--- config.mk ---
export PLATFORM = ihp-sg13g2
export DESIGN_NAME = lamp_fpu_sqrt_ctrl
export DESIGN_NICKNAME = d
export VERILOG_FILES = /design/src/rtl/lamp_fpu_sqrt_ctrl.sv
export SDC_FILE = /design/constraint.sdc
export NUM_CORES = 1
export LEC_CHECK = 0
export BUFFER_PORTS_ARGS = -buffer_cell sg13g2_buf_4
export CORE_MARGIN = 22
export CORE_UTILIZATION = 41
export DETAILED_ROUTE_END_ITERATION = 10
export PLACE_DENSITY = 0.68
export SYNTH_ARGS = -nofsm -noshare
export SYNTH_HDL_FRONTEND = slang
export SYNTH_SLANG_ARGS = --single-unit
export TNS_END_PERCENT = 30
--- constraint.sdc ---
create_clock -name clk -period 1.3 [get_ports clk]
set_input_delay 0.195 -clock clk [delete_from_list [all_inputs] [get_ports clk]]
set_output_delay 0.195 -clock clk [all_outputs]
set_load 0.01 [all_outputs]
--- src/rtl/lamp_fpu_sqrt_ctrl.sv ---
// Issue/retire controller around the lampFPU sqrt core: classifies a bfloat16 operand, resolves specials locally,
// drives the core for finite operands and returns the packed result. Optional macro: LAMP_SQRT_CTRL_FTZ_EN.
module lamp_fpu_sqrt_ctrl #(
    parameter int          TIMEOUT_CYCLES = 64,
    parameter logic [15:0] QNAN_PATTERN   = 16'h7FC0
) (
    input  logic        clk,
    input  logic        rst,
    input  logic        req_valid_i,
    output logic        req_ready_o,
    input  logic [15:0] op_i,
    input  logic        inv_i,
    output logic        doSqrt_o,
    output logic        invSqrt_o,
    output logic        signum_op_o,
    output logic [7:0]  extExp_op_o,
    output logic [7:0]  extMant_op_o,
    output logic        isZero_op_o,
    output logic        isInf_op_o,
    output logic        isSNAN_op_o,
    output logic        isQNAN_op_o,
    input  logic        valid_i,
    input  logic        s_res_i,
    input  logic [7:0]  e_res_i,
    input  logic [6:0]  f_res_i,
    output logic        res_valid_o,
    input  logic        res_ready_i,
    output logic [15:0] res_o,
    output logic        invalid_o,
    output logic        divzero_o,
    output logic        timeout_o
);

`ifdef LAMP_SQRT_CTRL_FTZ_EN
    localparam bit FTZ = 1'b1;
`else
    localparam bit FTZ = 1'b0;
`endif

    localparam int CW = $clog2(TIMEOUT_CYCLES + 1);

    typedef enum logic [1:0] {IDLE, BUSY, DONE} state_t;

    state_t        state_reg, state_next;
    logic          inv_reg, inv_next;
    logic          sign_reg, sign_next;
    logic [7:0]    ext_exp_reg, ext_exp_next;
    logic [7:0]    ext_mant_reg, ext_mant_next;
    logic          is_zero_reg, is_zero_next;
    logic          is_inf_reg, is_inf_next;
    logic          is_snan_reg, is_snan_next;
    logic          is_qnan_reg, is_qnan_next;
    logic [15:0]   res_reg, res_next;
    logic          invalid_reg, invalid_next;
    logic          divzero_reg, divzero_next;
    logic          timeout_reg, timeout_next;
    logic [CW-1:0] count_reg, count_next;

    logic       sign_in;
    logic [7:0] exp_in;
    logic [6:0] frac_in;
    logic       nan_in, qnan_in, snan_in, inf_in, sub_in, zero_in;
    logic [15:0] core_word;

    assign sign_in = op_i[15];
    assign exp_in  = op_i[14:7];
    assign frac_in = op_i[6:0];
    assign nan_in  = (exp_in == 8'hFF) && (frac_in != 7'd0);
    assign qnan_in = nan_in && frac_in[6];
    assign snan_in = nan_in && !frac_in[6];
    assign inf_in  = (exp_in == 8'hFF) && (frac_in == 7'd0);
    assign sub_in  = (exp_in == 8'h00) && (frac_in != 7'd0);
    assign zero_in = ((exp_in == 8'h00) && (frac_in == 7'd0)) || (FTZ && sub_in);

    // Flush-to-zero of core results keeps only the sign when the exponent underflows to zero.
    assign core_word = (FTZ && (e_res_i == 8'h00)) ? {s_res_i, 15'd0} : {s_res_i, e_res_i, f_res_i};

    always_comb begin
        state_next    = state_reg;
        inv_next      = inv_reg;
        sign_next     = sign_reg;
        ext_exp_next  = ext_exp_reg;
        ext_mant_next = ext_mant_reg;
        is_zero_next  = is_zero_reg;
        is_inf_next   = is_inf_reg;
        is_snan_next  = is_snan_reg;
        is_qnan_next  = is_qnan_reg;
        res_next      = res_reg;
        invalid_next  = invalid_reg;
        divzero_next  = divzero_reg;
        timeout_next  = timeout_reg;
        count_next    = count_reg;

        case (state_reg)
            IDLE: begin
                if (req_valid_i) begin
                    inv_next      = inv_i;
                    sign_next     = sign_in;
                    ext_exp_next  = (sub_in && !FTZ) ? 8'h01 : exp_in;
                    ext_mant_next = {(exp_in != 8'h00), frac_in};
                    is_zero_next  = zero_in;
                    is_inf_next   = inf_in;
                    is_snan_next  = snan_in;
                    is_qnan_next  = qnan_in;
                    invalid_next  = 1'b0;
                    divzero_next  = 1'b0;
                    timeout_next  = 1'b0;
                    count_next    = '0;
                    state_next    = DONE;
                    if (snan_in) begin
                        res_next     = QNAN_PATTERN;
                        invalid_next = 1'b1;
                    end else if (qnan_in) begin
                        res_next = QNAN_PATTERN;
                    end else if (zero_in) begin
                        if (inv_i) begin
                            res_next     = 16'h7F80;
                            divzero_next = 1'b1;
                        end else begin
                            res_next = {sign_in, 15'd0};
                        end
                    end else if (sign_in) begin
                        res_next     = QNAN_PATTERN;
                        invalid_next = 1'b1;
                    end else if (inf_in) begin
                        res_next = inv_i ? 16'h0000 : 16'h7F80;
                    end else begin
                        state_next = BUSY;
                    end
                end
            end
            BUSY: begin
                // A core response on the limit cycle takes precedence over the timeout.
                if (valid_i) begin
                    res_next   = core_word;
                    state_next = DONE;
                end else if (count_reg == CW'(TIMEOUT_CYCLES - 1)) begin
                    res_next     = QNAN_PATTERN;
                    timeout_next = 1'b1;
                    invalid_next = 1'b1;
                    state_next   = DONE;
                end else begin
                    count_next = count_reg + CW'(1);
                end
            end
            DONE: begin
                if (res_ready_i) begin
                    invalid_next = 1'b0;
                    divzero_next = 1'b0;
                    timeout_next = 1'b0;
                    state_next   = IDLE;
                end
            end
            default: state_next = IDLE;
        endcase
    end

    always_ff @(posedge clk) begin
        if (rst) begin
            state_reg    <= IDLE;
            inv_reg      <= 1'b0;
            sign_reg     <= 1'b0;
            ext_exp_reg  <= 8'h00;
            ext_mant_reg <= 8'h00;
            is_zero_reg  <= 1'b0;
            is_inf_reg   <= 1'b0;
            is_snan_reg  <= 1'b0;
            is_qnan_reg  <= 1'b0;
            res_reg      <= 16'h0000;
            invalid_reg  <= 1'b0;
            divzero_reg  <= 1'b0;
            timeout_reg  <= 1'b0;
            count_reg    <= '0;
        end else begin
            state_reg    <= state_next;
            inv_reg      <= inv_next;
            sign_reg     <= sign_next;
            ext_exp_reg  <= ext_exp_next;
            ext_mant_reg <= ext_mant_next;
            is_zero_reg  <= is_zero_next;
            is_inf_reg   <= is_inf_next;
            is_snan_reg  <= is_snan_next;
            is_qnan_reg  <= is_qnan_next;
            res_reg      <= res_next;
            invalid_reg  <= invalid_next;
            divzero_reg  <= divzero_next;
            timeout_reg  <= timeout_next;
            count_reg    <= count_next;
        end
    end

    assign req_ready_o  = (state_reg == IDLE);
    assign doSqrt_o     = (state_reg == BUSY);
    assign res_valid_o  = (state_reg == DONE);
    assign invSqrt_o    = inv_reg;
    assign signum_op_o  = sign_reg;
    assign extExp_op_o  = ext_exp_reg;
    assign extMant_op_o = ext_mant_reg;
    assign isZero_op_o  = is_zero_reg;
    assign isInf_op_o   = is_inf_reg;
    assign isSNAN_op_o  = is_snan_reg;
    assign isQNAN_op_o  = is_qnan_reg;
    assign res_o        = res_reg;
    assign invalid_o    = invalid_reg;
    assign divzero_o    = divzero_reg;
    assign timeout_o    = timeout_reg;

endmodule

# Word level (Yosys, flattened, before mapping)
# Index checks and enable logic that the tools add are counted.
[totals]
out_inout_bits = 44
input_bits = 38
register_bits = 50
word_cells = 90
[op_classes]
n_reduce_logical = 21
n_addsub = 1
n_mux = 43
eq_ne = 11
[ops]
columns = ["op", "n"]
rows = [
  ["$mux W16", 9],
  ["$pmux W16 S2", 1],
  ["$mux W7", 3],
  ["$mux W2", 9],
  ["$mux W15", 1],
  ["$mux W1", 14],
  ["$pmux W7 S2", 1],
  ["$eq A8 B8 Y1 const B", 1],
  ["$logic_not A8 Y1", 1],
  ["$mux W8", 1],
  ["$reduce_and A4 Y1", 2],
  ["$reduce_bool A8 Y1", 1],
  ["$add A7 B1 Y7 const B", 1],
  ["$eq A7 B6 Y1 const B", 1],
  ["$logic_not A7 Y1", 1],
  ["$reduce_bool A7 Y1", 1],
  ["$logic_and A1 B1 Y1", 6],
  ["$ne A2 B2 Y1 const B", 3],
  ["$ne A6 B1 Y1 const B", 1],
  ["$pmux W1 S3", 2],
  ["$pmux W2 S3", 1],
  ["$reduce_and A3 Y1", 2],
  ["$reduce_and A5 Y1", 1],
  ["$ne A2 B1 Y1 const B", 2],
  ["other kinds (9)", 10],
]

# Longest topological paths before layout
# Gate-level depths: netlist (run 1).
[depth]
depth_word = 9
ltp_mapped = 9
mapped_depth_nobuf = 6

# Worst setup path after synthesis (run 1)
# Ideal clock, no wire load.
[synth_timing]
path_kind = "in2reg"
start = "in op_i[8]"
end = "reg res_reg[7] (netlist: res_o[7])"
path_buffers = 3
path_slack_ns = 0.084
setup_time_ns = 0.128
stages = 8
required_ns = 1.172
t_arrival_ns = 1.089
path_cell_list = "nor4_2 nand4_1 buf_4 a221oi_1 buf_4 buf_8 nand3_1 o21ai_1"
[synth_via]
elab_chain_len = 7
word_cells_on_any_way = 14
cone_classes = "2 x eq/ne; 5 x mux; 7 x reduce/logical"
[synth_lines]
columns = ["item", "line_no", "rtl"]
rows = [
  ["from (decl)", "11", "input logic [15:0] op_i,"],
  ["$logic_not A8 Y1 / $eq A8 B8 Y1 (equally long branches)", "73, 68, 71", ""],
  ["$logic_and A1 B1 Y1 (on tied branches)", "73, 68", ""],
  ["$mux W16 / $logic_and A1 B1 Y1 (equally long branches)", "115, 69", ""],
  ["$mux W16", "113", "end else if (qnan_in) begin"],
  ["$mux W16", "110", "if (snan_in) begin"],
  ["$mux W16", "96", "if (req_valid_i) begin"],
  ["$pmux W16 S2", "94", "case (state_reg)"],
  ["to (signal assigned)", "184", "res_reg <= res_next;"],
  ["to (decl)", "53", "logic [15:0] res_reg, res_next;"],
]
# Parallel ways exist; a longest one is shown, timed or not. The select of a mux whose other input is x is not followed.
# A chain may end at the register's enable or synchronous reset.

# Worst setup path in the final report (run 1)
[layout_timing]
start = "reg count_reg[1]"
end = "reg res_reg[8] (netlist: res_o[8])"
[layout_via]
elab_chain_len = 3
[layout_lines]
columns = ["item", "line_no", "rtl"]
rows = [
  ["from (decl)", "57", "logic [CW-1:0] count_reg, count_next;"],
  ["from (signal assigned)", "188", "count_reg <= count_next;"],
  ["$eq A7 B6 Y1", "137", "end else if (count_reg == CW'(TIMEOUT_CYCLES - 1)) begin"],
  ["$ne A3 B1 Y1 (no line)", "--", ""],
  ["$reduce_and A4 Y1 (no line)", "--", ""],
]
# Every way passes these cells.

==> metrics, run 1 <==
status finished clean; leakage power 322.8 nW; Setup crit end res_o[8]; area grow syn2layout 43.63%; post-route minimum period 1.267 ns; Metal4 wire length 238 µm; grt total ovfl 0; final hold vios 0; worst setup margin 0.03255 ns; Root Driver buf_4; routed vias/inst 5.168; Crit Reg-Reg Endpoint res_o[8]; CP required 1.40 ns; cell count after synthesis 288; Worst Setup SP count_reg[1]; max_slew headroom 92.71%; Final nets 515; crit path max fanout 8; n_taps 0; fill count 620; WL Metal3 4372 µm; critical path arrival 1.37 ns; # IOs 82; Cell Chain, Critical Path nand4_1, or2_1, a221oi_1, buf_2, buf_8, nand3_1, o21ai_1; drt pass-1 iters 4; Crit path largest cell delay 0.20 ns; Fin Setup TNS 0 ns; pre-CTS setup slack -0.2190 ns; clock buffer count from CTS 9; total global-route track usage 6.767%; Die Y 150.9 µm; Die ar. 0.02278 mm²; Main synth FF type dfrbpq_1; Fin Clk Skew 0.005812 ns; DRT Wirelength 10760 µm; Distinct cells, synth 33; worst hold path type in2reg; ant diodes 0; Final Slew Violations 0; R2R cell count 7; CTS tree built; Slew @ Worst Pin 0.1827 ns; design area 0.006731 mm²; DRT iter0 DRCs 92; Core ar. 0.01128 mm²; max reg flops 16; HPWL Detailed 8940 µm; clk sink count 50; reg2reg start count_reg[1]; Synth Register Bits 50; startpoint types flop; post-synthesis instance area 0.004687 mm²; via count 2486; first-pass GRT wire length 17040 µm; wire length on Metal2 6149 µm; Routed Antenna Nets 0; fraction of layout cells with a size suffix above 1 23.08%; Ys Warns 1; initial antenna violation count 0; type of the worst setup path reg2reg; # setup viols final 0; Clock Latency Late Sink 0.24 ns; most frequent cells in the layout buf_4, buf_1, tiehi; CTS HTree Levels 3; R2R Setup Slk 0.03 ns; Horiz. Die Dim 150.9 µm; most common cell after layout, fill and taps aside buf_4; Mapped Avg Cell Area 16.27 µm²; Avg WL per Cell 22.37 µm; maxcap violations 0; Clock Path Buffers 2; Crit. End Element flop; Rows 28; post-synthesis sequential area ratio 52.27%; RSZ-0062 raised after global routing yes; Pwr Density 498.5 mW/mm²; slowest CP cell dfrbpq_2; placed instance area 0.006488 mm²; Max Freq 789.0 MHz; Post-route DRC 0; Placer Congestion 0.5301; largest net degree at the start of global routing 9; vias in the first global route 2637; final period utilization 97.50%; VDD IR max 6509 µV; Initial Util 41.55%; clk slew on worst S/H paths 0.05 ns; PortBufs 81; max-fanout violation count 0
-- cell families (layout without fill, tap and decap cells) --
kind of cell,after synthesis,count (layout),share of synthesized area (%)
AO/OA/AOI/OAI,64,64,12.93
multiplexers,2,2,0.7743
AND/OR/NAND/NOR,147,147,28.92
flip-flops,50,50,52.27
other,1,50,0.1549
buffers and inverters,24,168,4.956
-- cell usage after synthesis, types with 6 or more instances --
library cell | number | share of area (%)
a21oi_1 | 39 | 7.5
and2_1 | 7 | 1.4
buf_1 | 10 | 1.5
dfrbpq_1 | 50 | 52
nand2_1 | 49 | 7.6
nand2b_1 | 19 | 3.7
nand3_1 | 10 | 1.9
nand3b_1 | 13 | 3.5
nand4_1 | 6 | 1.4
nor2_1 | 20 | 3.1
o21ai_1 | 18 | 3.5
-- repair_timing --
item,in CTS,in global routing
endpoints found under the hold margin,0,0
gates resized for setup,2,8
endpoints found under the setup margin,3,15
hold buffers,0,0
pin swaps,2,7
setup buffers,3,6
-- critical path, delay by kind of cell, from the launching register on --
family / cells / cell delay [ns]
and+or+nand+nor: 3 / 0.39
DFF: 1 / 0.20
buffers and inverters: 2 / 0.25
AOI/OAI and AO/OA: 2 / 0.29
-- cell type report --
class,instances,area [µm²],area share [%]
Inverter,6,36.29,0.5391
Timing Repair Buffer,147,1709,25.39
Tie cell,50,362.9,5.391
Sequential cell,50,2462,36.58
Multi-Input combinational cell,213,1998,29.68
Clock buffer,9,130.6,1.941
Clock inverter,6,32.66,0.4852
-- how the worst min path moves through the flow --
stage	end	cells after the start	from	slack [ns]
finish	res_o[5]	3	f_res_i[5]	0.12
global route	res_o[4]	3	f_res_i[4]	0.11
CTS	res_o[5]	3	f_res_i[5]	0.11
detailed placement	count_reg[6]	2	count_reg[6]	0.26
global placement	count_reg[6]	2	count_reg[6]	0.26
floorplan	count_reg[6]	2	count_reg[6]	0.25
-- routing by layer --
metal   track usage (%)  part of all wire [%]  up-vias
Metal5                0                     0        -
Metal4           0.2086                   2.2        0
Metal3            9.710                    41       39
Metal2            18.25                    57     1085
Metal1                -                     -     1362
-- power by group --
group	switching, mW	internal, mW
Clock	0.343	0.269
Sequential	0.0332	2.19
Combinational	0.245	0.277
Total	0.621	2.73
-- per-stage QoR --
step | hold WS (ns) | std cells | total power, mW | util (%)
after floorplan | 0.2464 | 337 | 2.489 | -
after global placement | 0.2624 | 459 | 2.756 | 57.53
after detailed placement | 0.2631 | 459 | 2.765 | 57.53
after CTS | 0.1148 | 477 | 3.386 | 59.38
after global routing | 0.1136 | 481 | 3.490 | 59.68
final | 0.1240 | 481 | 3.356 | 59.68
Power figures use the tool's default switching activity.
==> inputs of run 2 (changes only) <==
--- a/config.mk
+++ b/config.mk
@@ -9,7 +9,7 @@
 export CORE_MARGIN = 22
 export CORE_UTILIZATION = 41
 export DETAILED_ROUTE_END_ITERATION = 10
-export PLACE_DENSITY = 0.68
+export PLACE_DENSITY = 0.7
 export SYNTH_ARGS = -nofsm -noshare
 export SYNTH_HDL_FRONTEND = slang
 export SYNTH_SLANG_ARGS = --single-unit
==> constraint.sdc (replaced) <==
create_clock -name clk -period 1.1 [get_ports clk]
set_input_delay 0.165 -clock clk [delete_from_list [all_inputs] [get_ports clk]]
set_output_delay 0.165 -clock clk [all_outputs]
set_load 0.01 [all_outputs]
==> run 2 against run 1 <==
Net effect: the flow now finishes with violations (negative setup slack); utilization increased by 1.0 points; hold slack got worse by 0.027 ns; via count decreased by 1.0%; first-iteration DRC count increased by 54%; maximum frequency increased by 2.1%; combinational power increased by 26%; clock-buffer cell count unchanged; setup slack got worse by 0.17 ns; critical path type unchanged; critical endpoint is now res_o[12].
==> metrics, run 2 (synthesis gave the netlist of run 1 again) <==
WL Metal3 4509 µm (+3.1%); Final nets 519 (+0.78%); RSZ-0062 raised after global routing yes; final core occ 60.73% (+1.0 points); violated checks negative setup slack; CTS HTree Levels 3 (unchanged); Root Driver buf_4; Fin Clk Skew 0.004750 ns (-0.001063 ns); vias in the first global route 2585 (-2.0%); grt total ovfl 0 (unchanged); DRT iter0 DRCs 142 (+54%); # setup viols final 17 (+17); # IOs 82 (unchanged); type of the worst setup path reg2reg; largest net degree at the start of global routing 9 (unchanged); status finished with violations; clk slew on worst S/H paths 0.05 ns (about the same); drt pass-1 iters 4 (unchanged); final period utilization 112.8% (+15 points); Avg WL per Cell 22.56 µm (+0.86%); Post-route DRC 0 (unchanged); max_slew headroom 92.82% (+0.10 points); worst setup margin -0.1413 ns (-0.1738 ns); n_taps 0 (unchanged); internal power 3.263 mW (+19%); HPWL Detailed 9147 µm (+2.3%); startpoint types flop; DRT Wirelength 10940 µm (+1.7%); worst hold path type in2reg; Routed Antenna Nets 0 (unchanged); max-fanout violation count 0 (unchanged); leakage power 314.2 nW (-2.7%); final hold vios 0 (unchanged); wire length on Metal2 6333 µm (+3.0%); PortBufs 81 (unchanged); Clock Latency Late Sink 0.23 ns (about the same); placed cell count 467 (+1.7%); via count 2460 (-1.0%); Initial Util 41.55% (unchanged); crit path max fanout 6 (-2); Pwr Density 584.1 mW/mm² (+17%); VDD IR max 8527 µV (+31%); Core ar. 0.01128 mm² (unchanged); Max Freq 805.6 MHz (+2.1%); Slew @ Worst Pin 0.1801 ns (-0.002566 ns); Non-Filler Instances 485 (+0.83%); Rows 28 (unchanged); clk sink count 50 (unchanged); worst hold slack 0.09665 ns (-0.02733 ns); max reg flops 16 (unchanged); Placer Congestion 0.5264 (-0.70%); Horiz. Die Dim 150.9 µm (unchanged); Die Y 150.9 µm (unchanged); Comb pwr share 16.4% (+0.9 points); area grow syn2layout 46.15%; post-route minimum period 1.241 ns (-0.02616 ns); part of the power in the clock network 17.9% (-0.3 points); Switching Fraction 18.43% (-0.065 points); Final Slew Violations 0 (unchanged); clock buffer count from CTS 9 (unchanged); most common cell after layout, fill and taps aside buf_4; Die ar. 0.02278 mm² (unchanged); CTS tree built; P_sw 737.3 µW (+19%); Metal4 wire length 101 µm (-58%); initial antenna violation count 0 (unchanged); maxcap violations 0 (unchanged); Seq pwr share 65.7% (-0.5 points); pre-CTS setup slack -0.3075 ns (-0.08856 ns); critical path arrival 1.34 ns (-0.03 ns); fraction of layout cells with a size suffix above 1 25.15% (+2.1 points); Clock Path Buffers 2 (unchanged); routed vias/inst 5.072 (-1.9%); ant diodes 0 (unchanged); CP required 1.20 ns (-0.20 ns); total global-route track usage 6.781% (+0.014 points); most frequent cells in the layout buf_4, buf_1, tiehi; first-pass GRT wire length 16980 µm (-0.38%); Crit. End Element flop
-- run 2: power groups by stage --
| stage | logic (mW) | registers (mW) | clock network, mW |
|---|---|---|---|
| 2_1_floorplan | 0.274 | 2.67 | 0 |
| 3_3_place_gp | 0.622 | 2.66 | 0 |
| 4_1_cts | 0.640 | 2.63 | 0.740 |
| 6_report | 0.658 | 2.63 | 0.716 |
| 3_5_place_dp | 0.630 | 2.66 | 0 |
| 5_1_grt | 0.723 | 2.63 | 0.803 |
-- run 2: what timing repair did --
| item | 4_1_cts | 5_1_grt |
|---|---|---|
| pin swaps | 2 | 1 |
| hold buffers | 0 | 0 |
| setup buffers | 0 | 3 |
| gates resized for setup | 5 | 11 |
| endpoints found under the hold margin | 0 | 0 |
| setup endpoints to repair | 22 | 50 |
-- run 2: worst max-delay path: stages, from the launching register on --
cell and delay, ns:
dfrbpq_2 0.19, nand4_1 0.15, or2_1 0.16, a221oi_1 0.17, buf_4 0.17, buf_8 0.08, nand3_1 0.08, o21ai_1 0.10
-- run 2: path summary, 6_finish.rpt --
| check | from | end | slack, ns | depth (start not counted) |
|---|---|---|---|---|
| worst max-delay path | count_reg[3] | res_o[12] | -0.14 | 7 |
| worst min-delay path | f_res_i[0] | res_o[0] | 0.1 | 3 |
| worst max register to register | count_reg[3] | res_o[12] | -0.14 | 7 |
| worst min register to register | res_o[8] | res_o[8] | 0.30 | 2 |
-- run 2: through the flow --
stage,TNS [ns],total power [mW],area [µm²]
5_1_grt,-3.995,4.156,6849
2_1_floorplan,-0.8662,2.941,5042
6_report,-1.906,4.001,6849
4_1_cts,-2.325,4.006,6779
3_5_place_dp,-5.012,3.292,6592
3_3_place_gp,-4.827,3.280,6592
-- run 2: area by class of cell --
type	count	area (µm²)
clock buffer	9	130.6
clock inverter	6	32.66
fill	634	4429
inverter	6	39.92
multi-input combinational	213	2010
sequential	50	2453
tie	50	362.9
timing repair buffer	151	1820
-- run 2: layer usage --
metal / share of wire [%] / GRT usage [%] / vias to the layer above
Metal1: - / - / 1375
Metal4: 0.92 / 0 / 0
Metal5: 0 / 0 / -
Metal2: 58 / 18.36 / 1063
Metal3: 41 / 9.836 / 22
==> inputs of run 3 (changes only) <==
--- a/config.mk
+++ b/config.mk
@@ -6,6 +6,7 @@
 export NUM_CORES = 1
 export LEC_CHECK = 0
 export BUFFER_PORTS_ARGS = -buffer_cell sg13g2_buf_4
+export CORE_ASPECT_RATIO = 2
 export CORE_MARGIN = 22
 export CORE_UTILIZATION = 41
 export DETAILED_ROUTE_END_ITERATION = 10
==> run 3 against run 2 <==
Net effect: the flow still finishes with violations (negative setup slack); clock power increased by 51%; register-to-register slack improved by 0.10 ns; critical path depth increased by 1; first-iteration DRC count decreased by 5.6%; final cell count increased by 1.0%; power increased by 9.1%; sequential power about the same; final area increased by 2.5%; highest routed layer unchanged; maximum frequency increased by 7.7%.
==> metrics, run 3 (synthesis gave the netlist of run 1 again) <==
vias in the first global route 2595 (+0.39%); final hold vios 0 (unchanged); post-route minimum period 1.153 ns (-0.08838 ns); final period utilization 104.8% (-8.0 points); most frequent cells in the layout buf_4, buf_1, tiehi; Placer Congestion 0.5310 (+0.87%); Die Y 195.2 µm (+29%); Worst Hold End res_o[5]; CP required 1.15 ns (-0.05 ns); # IOs 82 (unchanged); Slew @ Worst Pin 0.2034 ns (+0.02326 ns); drt pass-1 iters 4 (unchanged); startpoint types input pin; HPWL Detailed 9415 µm (+2.9%); hold_sp f_res_i[5]; Die ar. 0.02335 mm² (+2.5%); fraction of layout cells with a size suffix above 1 26.12% (+0.97 points); routed vias/inst 5.253 (+3.6%); max_slew headroom 91.89% (-0.93 points); Avg WL per Cell 23.12 µm (+2.5%); max-fanout violation count 0 (unchanged); R2R cell count 7 (unchanged); Seq pwr share 60.4% (-5.3 points); Routed Antenna Nets 0 (unchanged); # setup viols final 15 (-2); Switching Fraction 18.27% (-0.16 points); largest net degree at the start of global routing 9 (unchanged); max reg flops 16 (unchanged); maxcap violations 0 (unchanged); DRT Wirelength 11330 µm (+3.5%); Crit. End Element flop; initial antenna violation count 0 (unchanged); Final Slew Violations 0 (unchanged); part of the power in the clock network 24.6% (+6.7 points); Crit Reg-Reg Endpoint res_o[8]; Post-route DRC 0 (unchanged); CTS HTree Levels 3 (unchanged); most common cell after layout, fill and taps aside buf_4; ant diodes 0 (unchanged); clk sink count 50 (unchanged); Initial Util 42.19% (+0.63 points); Non-Filler Instances 490 (+1.0%); hold_buf cts 0 (unchanged); first-pass GRT wire length 17270 µm (+1.7%); via count 2574 (+4.6%); Comb pwr share 15.0% (-1.4 points); fill count 632 (-0.32%); PortBufs 81 (unchanged); Rows 39 (+39%); Root Driver buf_8; area grow syn2layout 49.75%; R2R Setup Slk -0.04 ns (+0.10 ns); clk slew on worst S/H paths 0.03 ns (-0.02 ns); crit path max fanout 6 (unchanged); internal power 3.567 mW (+9.3%); hold path depth 3 (unchanged); status finished with violations; total power 4.364 mW (+9.1%); worst hold path type in2reg; Final nets 524 (+0.96%); Clock Latency Late Sink 0.18 ns (-0.05 ns); placed cell count 470 (+0.64%); VDD IR max 5604 µV (-34%); clock buffer count from CTS 9 (unchanged); Horiz. Die Dim 119.6 µm (-21%); total global-route track usage 6.903% (+0.12 points); DRT iter0 DRCs 134 (-5.6%); Clock Path Buffers 2 (unchanged); worst setup margin -0.05290 ns (+0.08838 ns); grt total ovfl 0 (unchanged); type of the worst setup path in2reg; violated checks negative setup slack; leakage power 291.6 nW (-7.2%); P_sw 797.3 µW (+8.1%); RSZ-0062 raised after global routing yes; critical path arrival 1.20 ns (-0.14 ns); Max Freq 867.4 MHz (+7.7%); CTS tree built; Core ar. 0.01111 mm² (-1.5%); n_taps 0 (unchanged); reg2reg start count_reg[1]; Fin Clk Skew 0.003402 ns (-0.001347 ns); Pwr Density 621.9 mW/mm² (+6.5%)
==> run 3: cell count changes in the layout (fill, tap and decap cells not counted), moves of 2 or more <==
cell,before,now
buf_2,9,14
nand2_1,48,46
buf_8,6,16
nand2_2,2,4
buf_4,93,81
==> run 3: worst max path at each step <==
stage,startpoint,to,slack [ns],depth (start not counted)
2_1_floorplan,op_i[0],res_o[7],-0.09,8
4_1_cts,op_i[3],res_o[11],-0.04,8
3_3_place_gp,op_i[0],res_o[11],-0.25,8
3_5_place_dp,op_i[0],res_o[8],-0.28,8
5_1_grt,op_i[3],res_o[13],-0.13,8
6_report,op_i[3],res_o[8],-0.05,8
==> run 3: final cells by class <==
cell class | count | area, µm² | area share, %
clock buffers | 9 | 212.3 | 3.025
clock inverters | 6 | 32.66 | 0.4654
inverters | 6 | 36.29 | 0.5171
multi-input cells | 213 | 2025 | 28.85
flip-flops and latches | 50 | 2451 | 34.93
tie cells | 50 | 362.9 | 5.171
repair buffers | 156 | 1898 | 27.04
==> run 3: metrics by stage <==
| stage | util (%) | hold WS [ns] | area, µm² | setup WS [ns] | TNS [ns] |
|---|---|---|---|---|---|
| floorplan | - | 0.2464 | 5042 | -0.08506 | -0.8662 |
| global placement | 59.55 | 0.2860 | 6615 | -0.2463 | -4.208 |
| detailed placement | 59.55 | 0.2906 | 6615 | -0.2848 | -4.706 |
| CTS | 62.44 | 0.1442 | 6936 | -0.03769 | -0.4175 |
| global route | 63.17 | 0.1433 | 7018 | -0.1341 | -1.578 |
| finish | 63.17 | 0.1537 | 7018 | -0.05290 | -0.6136 |
==> run 3: critical path, cell delays in order <==
cell and delay (ns):
buf_16 0.06, nor4_2 0.21, nand4_1 0.18, a221oi_1 0.18, buf_4 0.16, buf_8 0.09, nand3_1 0.07, o21ai_1 0.10
==> run 3: power groups by stage <==
stage,Clock [mW],Sequential [mW],Combinational [mW]
after floorplan,0,2.67,0.274
after global placement,0,2.66,0.620
after detailed placement,0,2.66,0.628
after CTS,1.10,2.64,0.644
after global routing,1.17,2.64,0.712
final,1.08,2.64,0.653
==> run 3: what timing repair did <==
item                       in CTS  in global routing
gates cloned                    0                  0
pin swaps                       9                  4
gates resized for setup         9                 12
setup buffers                   3                  2
setup endpoints to repair      18                 39
==> run 3: routing by layer <==
layer	global-route usage [%]	up-vias	wire (µm)	share of wire [%]
Metal1	-	1390	-	-
Metal2	19.62	1121	6684	59
Metal3	9.036	63	4246	37
Metal4	0.1998	0	398	3.5
Metal5	0	-	0	0
